[config.mk]
export PLATFORM = asap7
export DESIGN_NAME = busca_de_instrucoes
export DESIGN_NICKNAME = d
export VERILOG_FILES = /design/src/rtl/busca_de_instrucoes.sv
export SDC_FILE = /design/constraint.sdc
export NUM_CORES = 1
export LEC_CHECK = 0
export ABC_AREA = 1
export ABC_CLOCK_PERIOD_IN_PS = 250
export CAP_MARGIN = 20
export CORE_MARGIN = 1
export CORE_UTILIZATION = 35
export CORNER = BC
export DETAILED_ROUTE_END_ITERATION = 7
export DONT_BUFFER_PORTS = 1
export GPL_TIMING_DRIVEN = 0
export PLACE_DENSITY = 0.56
export SLEW_MARGIN = 20
export SYNTH_ARGS = -nofsm -noshare
export SYNTH_HDL_FRONTEND = slang
export SYNTH_SLANG_ARGS = --single-unit
[constraint.sdc]
# times in ps, capacitances in fF
create_clock -name Clock -period 250 [get_ports Clock]
set_clock_uncertainty 10 [all_clocks]
set_input_delay 75 -clock Clock [delete_from_list [all_inputs] [get_ports Clock]]
set_output_delay 75 -clock Clock [all_outputs]
set_load 2 [all_outputs]
[src/rtl/busca_de_instrucoes.sv]
// ---------------------------------------------------------------------------
// busca_de_instrucoes -- instruction fetch unit, write-side producer for
// fila_de_instrucoes.
//
// Streams 16-bit words from a synchronous instruction memory (1-cycle read
// latency) into the instruction queue while honouring the queue's Full flag.
// A 1-entry skid register catches the word of a read that was already in
// flight when Full rose, so nothing is dropped or duplicated.
//
// Optional build macro: BUSCA_HALT_DETECT_EN
//   defined   -> pushing a word whose opcode [15:12] equals HALT_OPCODE stops
//                fetching (Halted=1) until Reset or Redirect.
//   undefined -> no opcode check, Halted is constant 0.
//
// Ports:
//   Clock        in   system clock, rising-edge
//   Reset        in   synchronous, active-low reset
//   Full         in   queue full flag (registered in the queue)
//   Push         out  queue write strobe
//   Instrucao    out  instruction word presented to the queue
//   Mem_Rden     out  instruction memory read enable
//   Mem_Address  out  instruction memory read address (== PC)
//   Mem_Q        in   memory read data, valid the cycle after Mem_Rden
//   Redirect     in   flush + PC load pulse
//   Redirect_PC  in   new PC, sampled with Redirect
//   PC           out  current fetch address (debug)
//   Halted       out  fetch stopped by a HALT opcode
// ---------------------------------------------------------------------------
module busca_de_instrucoes #(
  parameter int unsigned        ADDR_W      = 5,
  parameter logic [ADDR_W-1:0]  RESET_PC    = '0,
  parameter logic [3:0]         HALT_OPCODE = 4'b1111
) (
  input  logic              Clock,
  input  logic              Reset,
  input  logic              Full,
  output logic              Push,
  output logic [15:0]       Instrucao,
  output logic              Mem_Rden,
  output logic [ADDR_W-1:0] Mem_Address,
  input  logic [15:0]       Mem_Q,
  input  logic              Redirect,
  input  logic [ADDR_W-1:0] Redirect_PC,
  output logic [ADDR_W-1:0] PC,
  output logic              Halted
);

`ifdef BUSCA_HALT_DETECT_EN
  localparam bit HALT_EN = 1'b1;
`else
  localparam bit HALT_EN = 1'b0;
`endif

  logic [ADDR_W-1:0] pc_q,        pc_d;
  logic              inflight_q,  inflight_d;
  logic              skid_v_q,    skid_v_d;
  logic [15:0]       skid_data_q, skid_data_d;
  logic              halted_q,    halted_d;

  // A read that lands after halt was set is dropped, never pushed or skidded.
  logic inflight_live;
  logic is_halt_op;

  always_comb begin
    inflight_live = inflight_q & ~halted_q;

    Mem_Rden    = Reset & ~Full & ~halted_q & ~Redirect;
    Instrucao   = skid_v_q ? skid_data_q : Mem_Q;
    Push        = Reset & ~Redirect & ~Full & (skid_v_q | inflight_live);
    Mem_Address = pc_q;
    PC          = pc_q;
    Halted      = HALT_EN & Reset & halted_q;

    is_halt_op  = HALT_EN & Push & (Instrucao[15:12] == HALT_OPCODE);

    pc_d        = pc_q;
    inflight_d  = 1'b0;
    skid_v_d    = skid_v_q;
    skid_data_d = skid_data_q;
    halted_d    = halted_q;

    if (Redirect) begin
      pc_d     = Redirect_PC;
      skid_v_d = 1'b0;
      halted_d = 1'b0;
    end else begin
      if (Mem_Rden) begin
        pc_d       = pc_q + ADDR_W'(1);
        inflight_d = 1'b1;
      end
      // The skid can only be empty here: a read issues only when !Full,
      // which is exactly when a valid skid drains.
      if (inflight_live && Full) begin
        skid_v_d    = 1'b1;
        skid_data_d = Mem_Q;
      end else if (skid_v_q && Push) begin
        skid_v_d = 1'b0;
      end
      if (is_halt_op) begin
        halted_d = 1'b1;
      end
    end
  end

  always_ff @(posedge Clock) begin
    if (!Reset) begin
      pc_q        <= RESET_PC;
      inflight_q  <= 1'b0;
      skid_v_q    <= 1'b0;
      skid_data_q <= '0;
      halted_q    <= 1'b0;
    end else begin
      pc_q        <= pc_d;
      inflight_q  <= inflight_d;
      skid_v_q    <= skid_v_d;
      skid_data_q <= skid_data_d;
      halted_q    <= halted_d;
    end
  end

endmodule
### Yosys cells after proc, flatten, opt, wreduce, memory -nomap -nowiden

Cells that the tools add are included.

| word-level totals | value |
|---|---|
| flip-flop bits (word level) | 23 |
| logic and storage cells | 26 |

| cells by class | value |
|---|---|
| $add $sub $neg | 1 |
| multiplexer cells | 6 |
| bitwise operators | 9 |
| reductions and logical operators | 6 |

Operator list:

| kind | number |
|---|---|
| $mux 16 | 1 |
| $mux 5 | 2 |
| $add 5x1->5 const B | 1 |
| $and 1x1->1 | 5 |
| $reduce_bool 2->1 | 2 |
| $mux 1 | 3 |
| $not 1->1 | 3 |
| $logic_and 1x1->1 | 2 |
| $reduce_and 2->1 | 1 |
| $reduce_or 2->1 | 1 |
| $or 1x1->1 | 1 |

### Longest topological paths before layout

| logic depth | value |
|---|---|
| depth in word-level cells | 7 |
| gate-level depth with buffers | 6 |
| depth with buffers taken out | 5 |

### Worst setup path after synthesis

Ideal clock, no wire load.

| timing path | value |
|---|---|
| path kind | in2out |
| start point | in Redirect |
| end point | out Push |
| data arrival time | 149.2 ps |
| required time | 165.0 ps |
| path slack | 15.8 ps |
| stages on the path | 5 |
| buffers on the path | 1 |
| path through | BUFx6f INVx4 NAND3x1 INVx2 AND2x2 |

| between the ends | value |
|---|---|
| word-level cells in the longest chain between the ends | 4 |

RTL lines:

| element | line | text |
|---|---|---|
| start: declaration | 42 | `input logic Redirect,` |
| $not 1->1 (no source line) | -- |  |
| $and 1x1->1 (3 in a row) | 69 | `Push = Reset & ~Redirect & ~Full & (skid_v_q \| inflight_live);` |
| end: declaration | 37 | `output logic Push,` |

Every way passes these cells.

### Worst setup path after layout

Same ends and word-level chain as after synthesis.

==> flow_summary_export.csv <==
group,metric,value,unit
critical_path,crit_chain,"BUFx6f, INVx4, NAND3x1, INVx2, AND2x2",
run,max_cap_violations,0,
sta,period_minus_slack,242,ps
power,p_sw_share,26.2,%
power,clkPwrFrac,31.8,%
sta,maxSlewViolCount,0,
clocking,insertion_delay,35,ps
clocking,cts-root-buf,"BUFx2",
floorplan,dieWidth,9.25,um
cells_and_area,antenna_cells,0,
yosys,synth_seq_cells,23,
cells_and_area,num-nets-final,177,
global_route,grt_pass1_wl,581,um
cells_and_area,drive_above_1_share,28.5,%
yosys,synth_top_area_cell,"DFFHQNx1",
sta,holdWs,25.7,ps
global_route,grt_use_total,5.29,%
clocking,clkTransAtPathRegs,28,ps
critical_path,critPathArrivalTime,157,ps
clocking,cts-buffers-inserted,3,
floorplan,initial_core_util,36.5,%
cells_and_area,fillers,263,
power,vdd_drop_max,3010,uV
clocking,clockBufferDepth,2,
power,power_switching,72.3,uW
power,p_total,276,uW
route,postRouteAntennaNets,0,
critical_path,critical_path_class,"in2out",
critical_path,crit_start,"Redirect",
worst_hold_path,hold_class,"in2reg",
placed_design,portBuffers,0,
sta,slew_headroom,87.2,%
power,p_seq_share,53.5,%
clocking,cts_setup_buffers,0,
sta,max_freq,4.13,GHz
cells_and_area,area_growth_syn_to_layout,10.8,%
critical_path,start_kind,"input pin",
yosys,yosys_warnings,1,
global_route,grt_max_degree,14,
critical_path,cp-end-kind,"output pin",
critical_path,critPathSlowestCell,"AND2x2",
critical_path,crit_required,165,ps
critical_path,cp_num_buf_inv,3,
sta,rsz0062_at_grt,"false",
worst_hold_path,hp-start,"Reset",
cells_and_area,fin_cells,203,
yosys,yosysTopAreaCellShare,36.4,%
global_route,overflow,0,
floorplan,io_pins,54,
sta,finalSetupTns,0,ps
placed_design,place.gp.congestion,0.528,
floorplan,row_count,26,
floorplan,die_area,85.6,um^2
clocking,cts_sinks,23,
route,wl,368,um
critical_path,r2r_start,"Mem_Address[0]",
sta,fin_crit_sh,96.9,%
yosys,seq_area_frac_synth,36.4,%
placed_design,dp_hpwl,290,um
yosys,synth_cells,147,
global_route,grt_pass1_vias,1258,
clocking,cts_tree,"done",
critical_path,cpLargestDelayFamily,"buffers and inverters",
cells_and_area,final_cell_area,20.4,um^2
yosys,synth_nets,172,
route,vias,1236,
placed_design,placed_cells,199,
yosys,synthesis.area,18.4,um^2
yosys,synthTopCellsByArea,"DFFHQNx1, AOI21x1, NOR2x1, OA21x2, AO21x1",
critical_path,cpPeakStageDelay,23,ps
route,drt_iter0_drc,15,
power,intPower,203,uW
route,vias_per_cell,6.09,
route,post_drt_wl_per_cell,1.81,um
route,drc,0,
clocking,cts_hold_buffers,0,
floorplan,core,50.4,um^2
sta,setup_viol,0,
power,power_density,13500,mW/mm^2
clocking,h-tree-depth,1,
clocking,cts_resized,1,
outcome,outcome,"complete, no violations",
yosys,netlist-cell-type-count,21,
power,comb_power_share,14.7,%
placed_design,place_area,19.9,um^2
floorplan,die_y,9.25,um
power,power_leakage,11.5,nW
sta,worst_slew_pin_slew,41.1,ps
sta,hold_violations,0,
critical_path,path_max_fanout,6,
yosys,avgSynthCellArea,0.125,um^2
route,drt_first_pass_iters,2,
==> cell type report <==
type	count	area, um^2	area share (%)
buffer	16	1.44	7.08
clock buffer	4	0.452	2.22
inverter	11	0.539	2.64
multi-input combinational	96	9.70	47.5
sequential	23	6.71	32.9
tap	52	1.52	7.43
tie	1	0.0437	0.214
==> final timing paths <==
path | cells after the start | slack, ps | end
setup / recovery | 5 | 8 | Push
hold / removal | 1 | 26 | skid_v_q
setup reg to reg | 5 | 100 | Mem_Address[3]
hold reg to reg | 2 | 35 | skid_v_q
==> cell families (layout without fill, tap and decap cells) <==
logic type,count (synthesis),in the layout,synth area share [%]
AOI/OAI and AO/OA,62,62,35.6
xor gates and xnor gates,1,1,0.871
buffers and inverters,27,31,10.7
DFF,23,23,36.4
other,1,1,0.238
and+or+nand+nor,33,33,16.2
==> synth_stat cells <==
cell and number:
NOR2x1 20, AO21x1 18, OAI21x1 3, OA21x2 17, DFFHQNx1 23, XOR2x2 1
BUFx2 10, AOI21x1 21, AND4x1 1, NAND2x1 6, BUFx3 3, AND3x1 2
AND2x2 2, BUFx6f 3, INVx1 9, AOI22x1 3, NAND3x1 1, INVx4 1
INVx2 1, TIELOx1 1, OR3x2 1
==> worst register-to-register path, stage delays in order, from the launching register on <==
cell and delay, ps:
DFFHQNx1 53, NOR2x1 29, AND2x2 25, NOR2x1 8, OAI21x1 8, AOI21x1 9
==> state kept, by name, summed over array words and instances (netlist names) <==
name	flops
skid_v_q	1
Mem_Address	5
inflight_q	1
skid_data_q	16
==> power groups by stage <==
stage	Clock [mW]	Sequential, mW	Combinational, mW
floorplan	0	0.153	0.0377
global placement	0	0.153	0.0407
detailed placement	0	0.153	0.0411
CTS	0.0889	0.148	0.0412
global route	0.0916	0.148	0.0426
finish	0.0876	0.148	0.0406
==> cells in the final DEF, fill, tap and decap left out <==
cell / instances
AO21x1: 18
AND2x2: 2
NAND3x1: 1
AND3x1: 2
AOI21x1: 21
BUFx2: 12
NAND2x1: 6
DFFHQNx1: 23
TIELOx1: 1
INVx4: 1
AOI22x1: 3
INVx2: 1
INVx1: 9
NOR2x1: 20
OR3x2: 1
AND4x1: 1
BUFx6f: 3
XOR2x2: 1
OA21x2: 17
BUFx3: 4
OAI21x1: 3
BUFx12: 1
==> layer usage <==
layer | vias to the layer above | routed length (um) | track usage (%)
M5 | 0 | 36 | 3.21
M7 | - | 0 | 0
M2 | 631 | 130 | 10.3
M3 | 79 | 164 | 10.0
M1 | 490 | - | -
M4 | 36 | 36 | 2.60
M6 | 0 | 0 | 0
==> through the flow <==
stage / setup WS, ps / util (%)
final: 7.80 / 40.5
after global routing: 0.662 / 40.5
after CTS: 5.82 / 40.5
after detailed placement: 8.29 / 39.5
after global placement: 8.09 / 39.5
after floorplan: 15.8 / -
Note: power is estimated with default switching activity, not from simulation.
